`src/rtl/ioctl_word_packer.sv`:
```
// Packs the ioctl download byte stream into 32-bit words with byte enables, queued through a first-word-fall-through FIFO.
// A completing byte appears on out_valid one cycle after it is accepted; ioctl_wait stalls upstream at DEPTH-1 words or while draining.

module sync_fifo #(
   parameter int WIDTH = 8,
   parameter int DEPTH = 4
) (
   input  logic                       clk,
   input  logic                       reset,
   input  logic                       wr_vld,
   input  logic [WIDTH-1:0]           wr_dat,
   output logic                       rd_vld,
   input  logic                       rd_rdy,
   output logic [WIDTH-1:0]           rd_dat,
   output logic [$clog2(DEPTH):0]     count,
   output logic                       drop
);
   localparam int AW = $clog2(DEPTH);
   localparam logic [AW:0] FULL = (AW+1)'(DEPTH);

   logic [WIDTH-1:0] mem [DEPTH];
   logic [AW-1:0]    wr_ptr;
   logic [AW-1:0]    rd_ptr;
   logic             push;
   logic             pop;

   assign rd_vld = (count != '0);
   assign pop    = rd_vld & rd_rdy;
   // A pop in the same cycle frees the slot, so a push at full still lands.
   assign drop   = wr_vld & (count == FULL) & ~pop;
   assign push   = wr_vld & ~drop;
   assign rd_dat = rd_vld ? mem[rd_ptr] : '0;

   always_ff @(posedge clk) begin
      if (push) begin
         mem[wr_ptr] <= wr_dat;
      end
   end

   always_ff @(posedge clk) begin
      if (reset) begin
         wr_ptr <= '0;
         rd_ptr <= '0;
         count  <= '0;
      end else begin
         if (push) begin
            wr_ptr <= wr_ptr + 1'b1;
         end
         if (pop) begin
            rd_ptr <= rd_ptr + 1'b1;
         end
         case ({push, pop})
            2'b10:   count <= count + 1'b1;
            2'b01:   count <= count - 1'b1;
            default: count <= count;
         endcase
      end
   end
endmodule

module ioctl_word_packer #(
   parameter int DEPTH = 4
) (
   input  logic        clk,
   input  logic        reset,
   input  logic        ioctl_download,
   input  logic        ioctl_wr,
   input  logic [24:0] ioctl_addr,
   input  logic [7:0]  ioctl_dout,
   output logic        ioctl_wait,
   output logic        out_valid,
   input  logic        out_ready,
   output logic [22:0] out_addr,
   output logic [31:0] out_data,
   output logic [3:0]  out_be,
   output logic        done,
   output logic        overflow
);
   localparam int AW = $clog2(DEPTH);
   localparam logic [AW:0] WAIT_LVL = (AW+1)'(DEPTH-1);

   typedef struct packed {
      logic [22:0] addr;
      logic [31:0] data;
      logic [3:0]  be;
   } word_t;

   typedef enum logic [1:0] {IDLE, LOAD, DRAIN, DONE} state_t;

   state_t      state;
   word_t       acc;
   word_t       acc_nxt;
   word_t       merged;
   word_t       fresh;
   word_t       push_dat;
   word_t       head;
   logic        push_vld;
   logic        accept;
   logic        flush;
   logic        same_word;
   logic [3:0]  lane_be;
   logic [22:0] waddr;
   logic [AW:0] fifo_cnt;
   logic        fifo_drop;

   assign waddr     = ioctl_addr[24:2];
   assign lane_be   = 4'b0001 << ioctl_addr[1:0];
   assign accept    = (state == LOAD) & ioctl_download & ioctl_wr;
   assign flush     = (state == LOAD) & ~ioctl_download & (acc.be != 4'h0);
   assign same_word = (acc.be == 4'h0) | (acc.addr == waddr);

   always_comb begin
      merged      = acc;
      merged.addr = waddr;
      merged.be   = acc.be | lane_be;
      for (int n = 0; n < 4; n++) begin
         if (ioctl_addr[1:0] == 2'(n)) begin
            merged.data[8*n +: 8] = ioctl_dout;
         end
      end

      fresh.addr = waddr;
      fresh.data = 32'(ioctl_dout) << {ioctl_addr[1:0], 3'b000};
      fresh.be   = lane_be;

      push_vld = 1'b0;
      push_dat = acc;
      acc_nxt  = acc;
      if (accept) begin
         if (same_word) begin
            if (merged.be == 4'hF) begin
               push_vld = 1'b1;
               push_dat = merged;
               acc_nxt  = '0;
            end else begin
               acc_nxt = merged;
            end
         end else begin
            // Address moved on: retire the partial word and start over with this byte.
            push_vld = 1'b1;
            push_dat = acc;
            acc_nxt  = fresh;
         end
      end else if (flush) begin
         push_vld = 1'b1;
         push_dat = acc;
         acc_nxt  = '0;
      end
   end

   sync_fifo #(
      .WIDTH ($bits(word_t)),
      .DEPTH (DEPTH)
   ) u_fifo (
      .clk    (clk),
      .reset  (reset),
      .wr_vld (push_vld),
      .wr_dat (push_dat),
      .rd_vld (out_valid),
      .rd_rdy (out_ready),
      .rd_dat (head),
      .count  (fifo_cnt),
      .drop   (fifo_drop)
   );

   assign out_addr   = head.addr;
   assign out_data   = head.data;
   assign out_be     = head.be;
   assign ioctl_wait = (fifo_cnt >= WAIT_LVL) | (state == DRAIN) | (state == DONE);

   always_ff @(posedge clk) begin
      if (reset) begin
         state    <= IDLE;
         acc      <= '0;
         done     <= 1'b0;
         overflow <= 1'b0;
      end else begin
         acc  <= acc_nxt;
         done <= 1'b0;
         if (fifo_drop) begin
            overflow <= 1'b1;
         end
         case (state)
            IDLE: begin
               if (ioctl_download) begin
                  state    <= LOAD;
                  overflow <= 1'b0;
               end
            end
            LOAD: begin
               if (!ioctl_download) begin
                  state <= DRAIN;
               end
            end
            DRAIN: begin
               if (fifo_cnt == '0) begin
                  state <= DONE;
                  done  <= 1'b1;
               end
            end
            default: begin
               state <= IDLE;
            end
         endcase
      end
   end
endmodule

```
`config.mk`:
```
export PLATFORM = asap7
export DESIGN_NAME = ioctl_word_packer
export DESIGN_NICKNAME = d
export VERILOG_FILES = /design/src/rtl/ioctl_word_packer.sv
export SDC_FILE = /design/constraint.sdc
export NUM_CORES = 1
export LEC_CHECK = 0
export BUFFER_PORTS_ARGS = -buffer_cell BUFx3_ASAP7_75t_R
export CAP_MARGIN = 20
export CORE_MARGIN = 3
export CORE_UTILIZATION = 49
export CORNER = BC
export CTS_BUF_LIST = BUFx8_ASAP7_75t_R
export DETAILED_ROUTE_END_ITERATION = 8
export PLACE_DENSITY = 0.7
export SLEW_MARGIN = 30
export SYNTH_ARGS = -nofsm -noshare
export SYNTH_HDL_FRONTEND = slang
export SYNTH_HIERARCHICAL = 1
export SYNTH_MINIMUM_KEEP_SIZE = 0
export SYNTH_SLANG_ARGS = --single-unit
```
`constraint.sdc`:
```
# times in ps, capacitances in fF
create_clock -name clk -period 781 [get_ports clk]
set_clock_uncertainty 15 [all_clocks]
set_input_delay 78.1 -clock clk [delete_from_list [all_inputs] [get_ports clk]]
set_output_delay 78.1 -clock clk [all_outputs]
set_load 2 [all_outputs]
```
==> qor.csv, run 1 <==
stage,metric,value,unit
status,status,finished clean,
hold_path,whs_path_depth,3,
global_route,grt_first_pass_wirelength,8120,µm
die,die_h,28.1,µm
worst_setup_path,max_stage_delay,81,ps
die,initial_utilization,49.6,%
placed_design,dp.final_hpwl,3400,µm
finish,drive_gt1_share,27.1,%
clocking,cts.path.max_buffers,3,
drt,wirelength,5320,µm
drt,ant_nets,0,
worst_setup_path,rr_startpoint,acc[43],
clocking,cts_buffers,37,
synth,async_flop_share,0,%
clocking,ctsHoldBuffers,0,
worst_setup_path,endpoint_kind,flop,
worst_setup_path,cp_common_cell,AO21x1,
worst_setup_path,crit_type,flop to flop,
sta,finalSetupViolations,0,
worst_setup_path,cp_max_fo,60,
drt,routedWlPerCell,2.52,µm
worst_setup_path,critPathBufInv,0,
synth,synthTopCellsByArea,"DFFHQNx1, AO21x1, AOI21x1",
power_and_ir_drop,leakage,173,nW
power_and_ir_drop,power.density,6150,nW/µm²
worst_setup_path,critPathSlowestCell,AO21x1,
worst_setup_path,cp_data_arrival_time,573,ps
synth,synthCells,1941,
placed_design,gp_congestion,0.551,
clocking,cts_max_level,2,
synth,syn_area,240,µm²
worst_setup_path,path_depth,9,
die,design.core.area,483,µm²
placed_design,port_buffers,100,
synth,ys_seq_elements,308,
finish,final_nets,1963,
clocking,clock_latency,63,ps
synth,synth.distinct_cells,32,
clocking,root_buffer,BUFx8,
finish,antenna_cells,0,
drt,dr_total_vias,16900,
finish,nFillCells,2549,
sta,worst_pin_slew,205,ps
sta,rsz0062_at_grt,no,
finish,instances_no_fill,2112,
placed_design,dp_cells,2046,
sta,final.setup.tns,0,ps
synth,syn_nets,1979,
worst_setup_path,crit_chain,XOR2x2 > AND4x1 > AND4x1 > AO21x1 > AO21x1 > OAI21x1 > OA211x2 > AND2x4 > AO21x1,
synth,avgSynthCellArea,0.124,µm²
synth,ys_warn_count,33,
synth,ys_top_cells_by_count,"DFFHQNx1, AO21x1, INVx1",
worst_setup_path,regToRegSetupSlack,252,ps
die,io_pins,101,
clocking,cts-resized-gates,0,
sta,post-route-period-util,67.7,%
run,max_cap_viol_count,0,
sta,maxSlewViolCount,0,
clocking,cts_tree,built,
drt,drt_iter0_drc,362,
die,die_w,28.1,µm
synth,ys_seq_area_share,37.5,%
clocking,postCtsSetupBuffers,0,
hold_path,worstHoldStart,ioctl_download,
worst_setup_path,r2r_cells,9,
drt,first_pass_iters,4,
die,rows,81,
sta,clock.fmax,1890,MHz
worst_setup_path,start_kind,flop,
worst_setup_path,r2r-end,u_fifo/mem[1][24],
drt,via_per_inst,7.99,
clocking,clk_pin_slew_worst_paths,12,ps
hold_path,hold_end,state[0],
worst_setup_path,required,825,ps
global_route,overflow,0,
synth,yosysTopAreaCell,DFFHQNx1,
synth,synth_top_area_share,37.5,%
sta,finalHoldViolCount,0,
sta,period_minus_slack,529,ps
synth,synth.most_common_cell,DFFHQNx1,
sta,slew_headroom,36.1,%
hold_path,hold_path.class,primary input to flop,
die,die_area,791,µm²
global_route,grt_pass1_vias,14900,
power_and_ir_drop,vdd_drop_max,2610,µV
global_route,grt_start_max_net_pins,88,
worst_setup_path,cpLargestDelayFamily,compound AO/OA/AOI/OAI gates,
drt,drc,0,
finish,areaGrowthSynthToFinish,4.53,%
clocking,clkSinkCount,308,
synth,ys.flop_type,DFFHQNx1,
global_route,track_usage,7.78,%
[through the flow]
stage	total power [mW]	worst slack [ps]	hold WS, ps	instance area [µm²]	utilization [%]
final	1.54	252	19.1	251	51.9
after global routing	1.58	250	14.2	251	51.9
after CTS	1.55	279	14.4	250	51.7
after detailed placement	1.08	224	31.1	241	49.9
after global placement	1.07	233	30.8	241	49.9
after floorplan	1.05	381	30.0	240	-
[metal layers]
layer  routed length (µm)  share of wire (%)  global-route usage [%]  vias to the layer above
M1                      -                  -                       -                     6590
M2                   2100                 39                    18.2                     9225
M3                   2470                 46                    15.0                      933
M4                    552                 10                    2.53                      128
M5                    200                3.8                    2.16                        0
M6                      0                  0                       0                        0
M7                      0                  0                       0                        -
[placed cells by master (no fill, tap or decap), types with 7 or more instances in the layout]
cell	n
OR2x2	35
AO21x1	266
AND4x1	16
OAI21x1	7
OA211x2	125
XNOR2x2	22
BUFx8	45
AO32x1	31
BUFx3	113
AND3x1	31
AOI21x1	149
AO22x1	23
NOR2x1	134
DFFHQNx1	306
OR4x1	9
AND2x2	41
NAND2x1	189
OR5x1	35
OR3x1	10
AO21x2	10
OA21x2	102
XOR2x2	15
INVx1	208
[report_power, final]
| part | internal, mW | total [mW] | switching (mW) |
|---|---|---|---|
| Sequential | 0.719 | 0.778 | 0.0591 |
| Combinational | 0.177 | 0.283 | 0.106 |
| Clock | 0.265 | 0.481 | 0.216 |
| Total | 1.16 | 1.54 | 0.381 |
[worst reg2reg max path, stage delays in order, from the launching register on]
cell	delay (ps)
DFFHQNx1	46
XOR2x2	28
AND4x1	23
AND4x1	41
AO21x1	84
AO21x1	35
OAI21x1	30
OA211x2	74
AND2x4	49
AO21x1	98
[area by class of cell]
cell class	count	area (µm²)	area share, %
Timing Repair Buffer	119	11.1	4.43
Clock inverter	19	0.919	0.367
Clock buffer	45	7.87	3.14
Multi-Input combinational cell	1265	128	50.9
Inverter	194	8.50	3.39
Sequential cell	308	89.9	35.9
Tap cell	162	4.72	1.89
[sequential cells by signal (all words and copies together) (netlist names), named ones only]
signal,cells
acc,59
done,1
overflow,1
state,2
u_fifo/count,3
u_fifo/mem,236
u_fifo/rd_ptr,2
u_fifo/wr_ptr,2
[how the worst max path moves through the flow]
stage	slack (ps)	end	from
floorplan	381	u_fifo/count[2]	ioctl_addr[1]
global placement	233	u_fifo/mem[1][24]	ioctl_addr[0]
detailed placement	224	u_fifo/mem[1][23]	ioctl_addr[0]
CTS	279	u_fifo/mem[1][24]	acc[43]
global route	250	u_fifo/mem[1][24]	acc[43]
finish	252	u_fifo/mem[1][24]	acc[43]
[cell families after synthesis]
family                 after synthesis  synth area share (%)
buffers and inverters              368                  9.30
flip-flops                         308                  37.5
AO/OA/AOI/OAI                      718                  31.3
XOR/XNOR                            37                  2.48
AND/OR/NAND/NOR                    510                  19.4
No activity file was read; power rests on OpenSTA's default activity.
==> inputs of run 2 (changes only) <==
- PLACE_DENSITY: 0.7 -> 0.73
- clock period: 781 -> 450 ps (I/O delays scaled with it)
==> qor.csv, run 2 (synthesis gave the netlist of run 1 again) <==
stage,metric,value,unit,change
finish,antenna_cells,0,,unchanged
worst_setup_path,critPathSlowestCell,OA211x2,,
worst_setup_path,cp_common_cell,AO21x1,,
die,io_pins,101,,unchanged
worst_setup_path,rr_startpoint,acc[43],,
worst_setup_path,max_stage_delay,64,ps,-16 ps
finish,top_regs,"u_fifo/mem: 236 flops, acc: 59 flops, u_fifo/count: 3 flops",,
global_route,grt_first_pass_wirelength,8280,µm,+2.1%
sta,clock.fmax,2500,MHz,+32%
finish,final_nets,2004,,+2.1%
power_and_ir_drop,power,2.71,mW,+76%
finish,drive_gt1_share,28.7,%,+1.5 points
power_and_ir_drop,p_comb_share,18.3,%,about the same
sta,post-route-period-util,88.8,%,+21 points
sta,slew_headroom,43.4,%,+7.3 points
worst_setup_path,start_kind,flop,,
drt,wl_m2,2130,µm,+1.4%
worst_setup_path,cpLargestDelayFamily,compound AO/OA/AOI/OAI gates,,
placed_design,gp_congestion,0.558,,+1.3%
sta,rsz0062_at_grt,no,,
finish,nFillCells,2425,,-4.9%
clocking,root_buffer,BUFx8,,
hold_path,hold_path.class,primary input to flop,,
clocking,clock_latency,64,ps,about the same
global_route,track_usage,7.98,%,+0.19 points
placed_design,dp.final_hpwl,3480,µm,+2.3%
clocking,cts_tree,built,,
placed_design,port_buffers,100,,unchanged
die,die_w,28.1,µm,unchanged
clocking,clkSinkCount,308,,unchanged
run,max_cap_viol_count,0,,unchanged
worst_setup_path,r2r-end,u_fifo/mem[1][23],,
die,initial_utilization,49.6,%,unchanged
finish,top_register,u_fifo/mem,,
die,design.core.area,483,µm²,unchanged
power_and_ir_drop,power_switching,0.666,mW,+75%
power_and_ir_drop,vdd_drop_max,5870,µV,+130%
worst_setup_path,regToRegSetupSlack,50,ps,-202 ps
drt,drc,0,,unchanged
drt,first_pass_iters,4,,unchanged
drt,m3_length,2590,µm,+4.6%
clocking,cts.path.max_buffers,3,,unchanged
global_route,overflow,0,,unchanged
power_and_ir_drop,p_int,2.04,mW,+76%
hold_path,hold_end,acc[57],,
clocking,clk_pin_slew_worst_paths,12,ps,about the same
die,die_area,791,µm²,unchanged
sta,worst_pin_slew,181,ps,-23.4 ps
worst_setup_path,crit_type,flop to flop,,
drt,routedWlPerCell,2.53,µm,+0.33%
power_and_ir_drop,pwr-share-seq,49.9,%,-0.6 points
drt,via_per_inst,7.93,,-0.79%
hold_path,worstHoldStart,ioctl_addr[23],,
die,rows,81,,unchanged
worst_setup_path,critPathBufInv,0,,unchanged
power_and_ir_drop,leakage,175,nW,+1.5%
sta,period_minus_slack,400,ps,-129 ps
finish,layout_common_cells,"DFFHQNx1, AO21x1, INVx1, NAND2x1, AOI21x1",,
status,status,finished clean,,
power_and_ir_drop,clockPowerShare,31.9,%,+0.7 points
worst_setup_path,r2r_cells,9,,unchanged
finish,areaGrowthSynthToFinish,5.96,%,
worst_setup_path,cp_max_fo,60,,unchanged
sta,finalSetupViolations,0,,unchanged
drt,top_layer,M5,,
die,die_h,28.1,µm,unchanged
worst_setup_path,cp_data_arrival_time,444,ps,-129 ps
global_route,grt_start_max_net_pins,67,,-24%
hold_path,whs_path_depth,4,,+1
sta,maxSlewViolCount,0,,unchanged
sta,final.setup.tns,0,ps,unchanged
drt,ant_nets,0,,unchanged
clocking,postCtsSetupBuffers,0,,unchanged
clocking,cts_max_level,2,,unchanged
drt,drt_iter0_drc,414,,+14%
worst_setup_path,required,494,ps,-331 ps
global_route,grt_pass1_vias,15200,,+1.5%
clocking,cts_buffers,38,,+2.7%
worst_setup_path,crit_chain,XOR2x2 > AND4x1 > AND4x1 > AO21x1 > AO21x1 > OAI21x1 > OA211x2 > AND2x4 > AO21x1,,
sta,finalHoldViolCount,0,,unchanged
power_and_ir_drop,power.density,10700,nW/µm²,+73%
finish,largest_reg_flops,236,,unchanged
worst_setup_path,endpoint_kind,flop,,
power_and_ir_drop,switching_share,24.6,%,-0.071 points
finish,layout_commonest_cell,DFFHQNx1,,
drt,wl_m4,561,µm,+1.6%
drt,wirelength,5450,µm,+2.3%
drt,dr_total_vias,17100,,+1.2%
## run 2: how the worst max path moves through the flow
stage,end,from,slack [ps],cells after the start
CTS,u_fifo/mem[2][34],acc[43],63,9
global placement,u_fifo/mem[2][53],ioctl_addr[2],54,10
global route,u_fifo/mem[1][23],acc[43],41,9
detailed placement,u_fifo/mem[2][30],ioctl_addr[2],46,10
floorplan,u_fifo/count[2],ioctl_addr[1],83,14
finish,u_fifo/mem[1][23],acc[43],50,9
## run 2: power by group through the flow
stage          Clock, mW  Sequential [mW]  Combinational, mW
6_report           0.863             1.35              0.495
5_1_grt            0.904             1.36              0.517
4_1_cts            0.869             1.35              0.493
3_5_place_dp           0             1.38              0.486
3_3_place_gp           0             1.38              0.481
2_1_floorplan          0             1.38              0.447
## run 2: stage by stage
step	hold WS (ps)	setup WS [ps]	cell area (µm²)	util (%)	cells
after detailed placement	31.1	46.4	243	50.3	2062
after global placement	30.8	53.8	243	50.3	2062
after CTS	0.501	63.2	254	52.6	2154
final	4.66	50.4	254	52.6	2154
after global routing	0.918	40.9	254	52.6	2154
after floorplan	24.7	83.4	240	-	1941
## run 2: layout make-up
class                           instances  area (µm²)  share of cell area [%]
Clock buffer                           47        8.22                    3.24
Inverter                              194        8.50                    3.35
Multi-Input combinational cell       1265         128                    50.2
Clock inverter                         19       0.933                   0.367
Sequential cell                       308        89.9                    35.4
Tap cell                              162        4.72                    1.86
Timing Repair Buffer                  159        14.2                    5.58
## run 2: layer usage
metal / vias to the layer above / global-route usage (%)
M1: 6673 / -
M2: 9296 / 18.9
M4: 119 / 2.25
M3: 987 / 15.7
M6: 0 / 0
M5: 0 / 1.81
M7: - / 0
## run 2: tightest hold or removal path, stage by stage
cell and delay (ps):
BUFx2 11, BUFx3 12, AO22x1 14, AND2x2 13
## run 2: timing repair
action                     CTS  global route
setup endpoints to repair    0             0
gates resized for setup      0             0
hold buffers                26             0
hold endpoints to repair    28             0
==> inputs of run 3 (changes only) <==
- CORE_MARGIN: 3 -> not set
==> qor.csv, run 3 (synthesis gave the netlist of run 1 again) <==
stage,metric,value,unit,change
die,die_area,582,µm²,-26%
placed_design,dp_cells,2057,,-0.24%
placed_design,dp.final_hpwl,3280,µm,-5.9%
worst_setup_path,endpoint_kind,primary output,,
drt,ant_nets,0,,unchanged
sta,worst_pin_slew,262,ps,+80.6 ps
sta,rsz0062_at_grt,no,,
worst_setup_path,regToRegSetupSlack,42,ps,-8 ps
sta,final.setup.tns,0,ps,unchanged
hold_path,whs_path_depth,4,,unchanged
global_route,track_usage,10.6,%,+2.6 points
clocking,cts_tree,built,,
worst_setup_path,start_kind,flop,,
power_and_ir_drop,leakage,176,nW,+0.73%
finish,top_regs,"u_fifo/mem: 236 flops, acc: 59 flops, u_fifo/count: 3 flops",,
clocking,cts.path.max_buffers,3,,unchanged
power_and_ir_drop,vdd_drop_max,5420,µV,-7.7%
drt,dr_total_vias,17200,,+0.76%
clocking,cts_max_level,2,,unchanged
worst_setup_path,crit_type,flop to primary output,,
status,status,finished clean,,
worst_setup_path,required,390,ps,-104 ps
finish,largest_reg_flops,236,,unchanged
worst_setup_path,r2r_cells,9,,unchanged
drt,routedWlPerCell,2.45,µm,-3.1%
worst_setup_path,rr_startpoint,acc[47],,
global_route,grt_first_pass_wirelength,8050,µm,-2.9%
finish,final_nets,2000,,-0.20%
global_route,overflow,0,,unchanged
finish,drive_gt1_share,28.8,%,+0.11 points
global_route,grt_start_max_net_pins,141,,+110%
finish,layout_common_cells,"DFFHQNx1, AO21x1, INVx1, NAND2x1, AOI21x1",,
die,design.core.area,483,µm²,unchanged
finish,antenna_cells,0,,unchanged
worst_setup_path,r2r-end,u_fifo/mem[2][50],,
finish,nFillCells,2470,,+1.9%
drt,drt_iter0_drc,437,,+5.6%
clocking,cts-resized-gates,0,,unchanged
sta,maxSlewViolCount,0,,unchanged
power_and_ir_drop,p_comb_share,18.1,%,-0.2 points
finish,top_register,u_fifo/mem,,
hold_path,worstHoldStart,ioctl_addr[22],,
die,io_pins,101,,unchanged
finish,regArea,89.9,µm²,unchanged
sta,whs,4.89,ps,+0.228 ps
placed_design,port_buffers,100,,unchanged
sta,finalHoldViolCount,0,,unchanged
sta,layout_setup_ws,5.07,ps,-45.3 ps
placed_design,gp_congestion,0.552,,-1.1%
clocking,clkSinkCount,308,,unchanged
global_route,grt_pass1_vias,15400,,+1.4%
run,max_cap_viol_count,0,,unchanged
hold_path,hold_end,acc[56],,
clocking,clk_pin_slew_worst_paths,12,ps,about the same
finish,areaGrowthSynthToFinish,6.17,%,
finish,instances_no_fill,2150,,-0.19%
finish,layout_commonest_cell,DFFHQNx1,,
worst_setup_path,cp_data_arrival_time,385,ps,-59 ps
clocking,clock_latency,64,ps,about the same
drt,first_pass_iters,4,,unchanged
die,rows,81,,unchanged
sta,finalSetupViolations,0,,unchanged
power_and_ir_drop,clockPowerShare,32.5,%,+0.6 points
drt,via_per_inst,8.00,,+0.95%
clocking,cts_buffers,37,,-2.6%
sta,post-route-period-util,98.9,%,+10 points
power_and_ir_drop,pwr-share-seq,49.4,%,-0.5 points
sta,period_minus_slack,445,ps,+45.3 ps
power_and_ir_drop,power_switching,0.665,mW,-0.12%
sta,slew_headroom,18.2,%,-25 points
drt,drc,0,,unchanged
hold_path,hold_path.class,primary input to flop,,
die,die_h,24.1,µm,-14%
power_and_ir_drop,power.density,10700,nW/µm²,+0.78%
power_and_ir_drop,p_int,2.07,mW,+1.3%
drt,wirelength,5270,µm,-3.3%
sta,clock.fmax,2250,MHz,-10%
placed_design,pre_cts_ws,38.4,ps,-7.96 ps
die,die_w,24.1,µm,-14%
finish,multi_input_area,128,µm²,unchanged
worst_setup_path,cp_max_fo,97,,+62%
clocking,root_buffer,BUFx8,,
die,initial_utilization,49.6,%,unchanged
power_and_ir_drop,switching_share,24.3,%,-0.27 points
## run 3: changes by cell type in the layout (fill, tap and decap cells not counted)
cell	change
BUFx16f	+1
INVx1	-5
BUFx24	+1
BUFx3	-2
BUFx6f	-3
INVx2	+1
BUFx8	+3
## run 3: area by class of cell
cell class	count	share of cell area, %
clock buffer	50	3.44
clock inverter	15	0.304
tap	162	1.86
timing repair buffer	156	5.62
sequential	308	35.3
multi-input combinational	1265	50.1
inverter	194	3.34
## run 3: per-layer routing
metal | share of wire, % | routed length [µm] | up-vias | GRT usage (%)
M1 | - | - | 6665 | -
M2 | 39 | 2060 | 9388 | 25.7
M3 | 48 | 2530 | 1032 | 21.1
M4 | 10 | 542 | 120 | 2.78
M5 | 2.5 | 134 | 0 | 2.14
M6 | 0 | 0 | 0 | 0
M7 | 0 | 0 | - | 0
## run 3: power by group through the flow
stage / sequential [mW] / combinational, mW / clock [mW]
floorplan: 1.38 / 0.447 / 0
finish: 1.35 / 0.495 / 0.888
global route: 1.36 / 0.518 / 0.927
global placement: 1.38 / 0.481 / 0
CTS: 1.35 / 0.493 / 0.894
detailed placement: 1.38 / 0.485 / 0
## run 3: worst max-delay path by stage
stage / from / to / slack (ps) / depth (start not counted)
finish: flop / out_data[8] / 5 / 5
global route: flop / out_data[8] / 26 / 5
CTS: acc[47] / u_fifo/mem[2][24] / 59 / 9
detailed placement: ioctl_addr[1] / u_fifo/mem[2][48] / 38 / 9
global placement: ioctl_addr[1] / u_fifo/mem[2][21] / 42 / 9
floorplan: ioctl_addr[1] / u_fifo/count[2] / 83 / 14
## run 3: what timing repair did
action | 4_1_cts | 5_1_grt
setup endpoints to repair | 0 | 8
hold buffers | 26 | 0
endpoints found under the hold margin | 28 | 0
setup buffers | 0 | 1
## run 3: critical path: stages, from the launching register on
cell and delay, ps:
DFFHQNx3 73, BUFx24 36, BUFx16f 26, OA211x2 62, OA21x2 20, BUFx3 15
## run 3: through the flow
stage,total power [mW],area [µm²],util (%)
global route,2.80,255,52.7
finish,2.73,255,52.7
detailed placement,1.87,243,50.2
global placement,1.86,243,50.2
CTS,2.74,254,52.6
floorplan,1.82,240,-
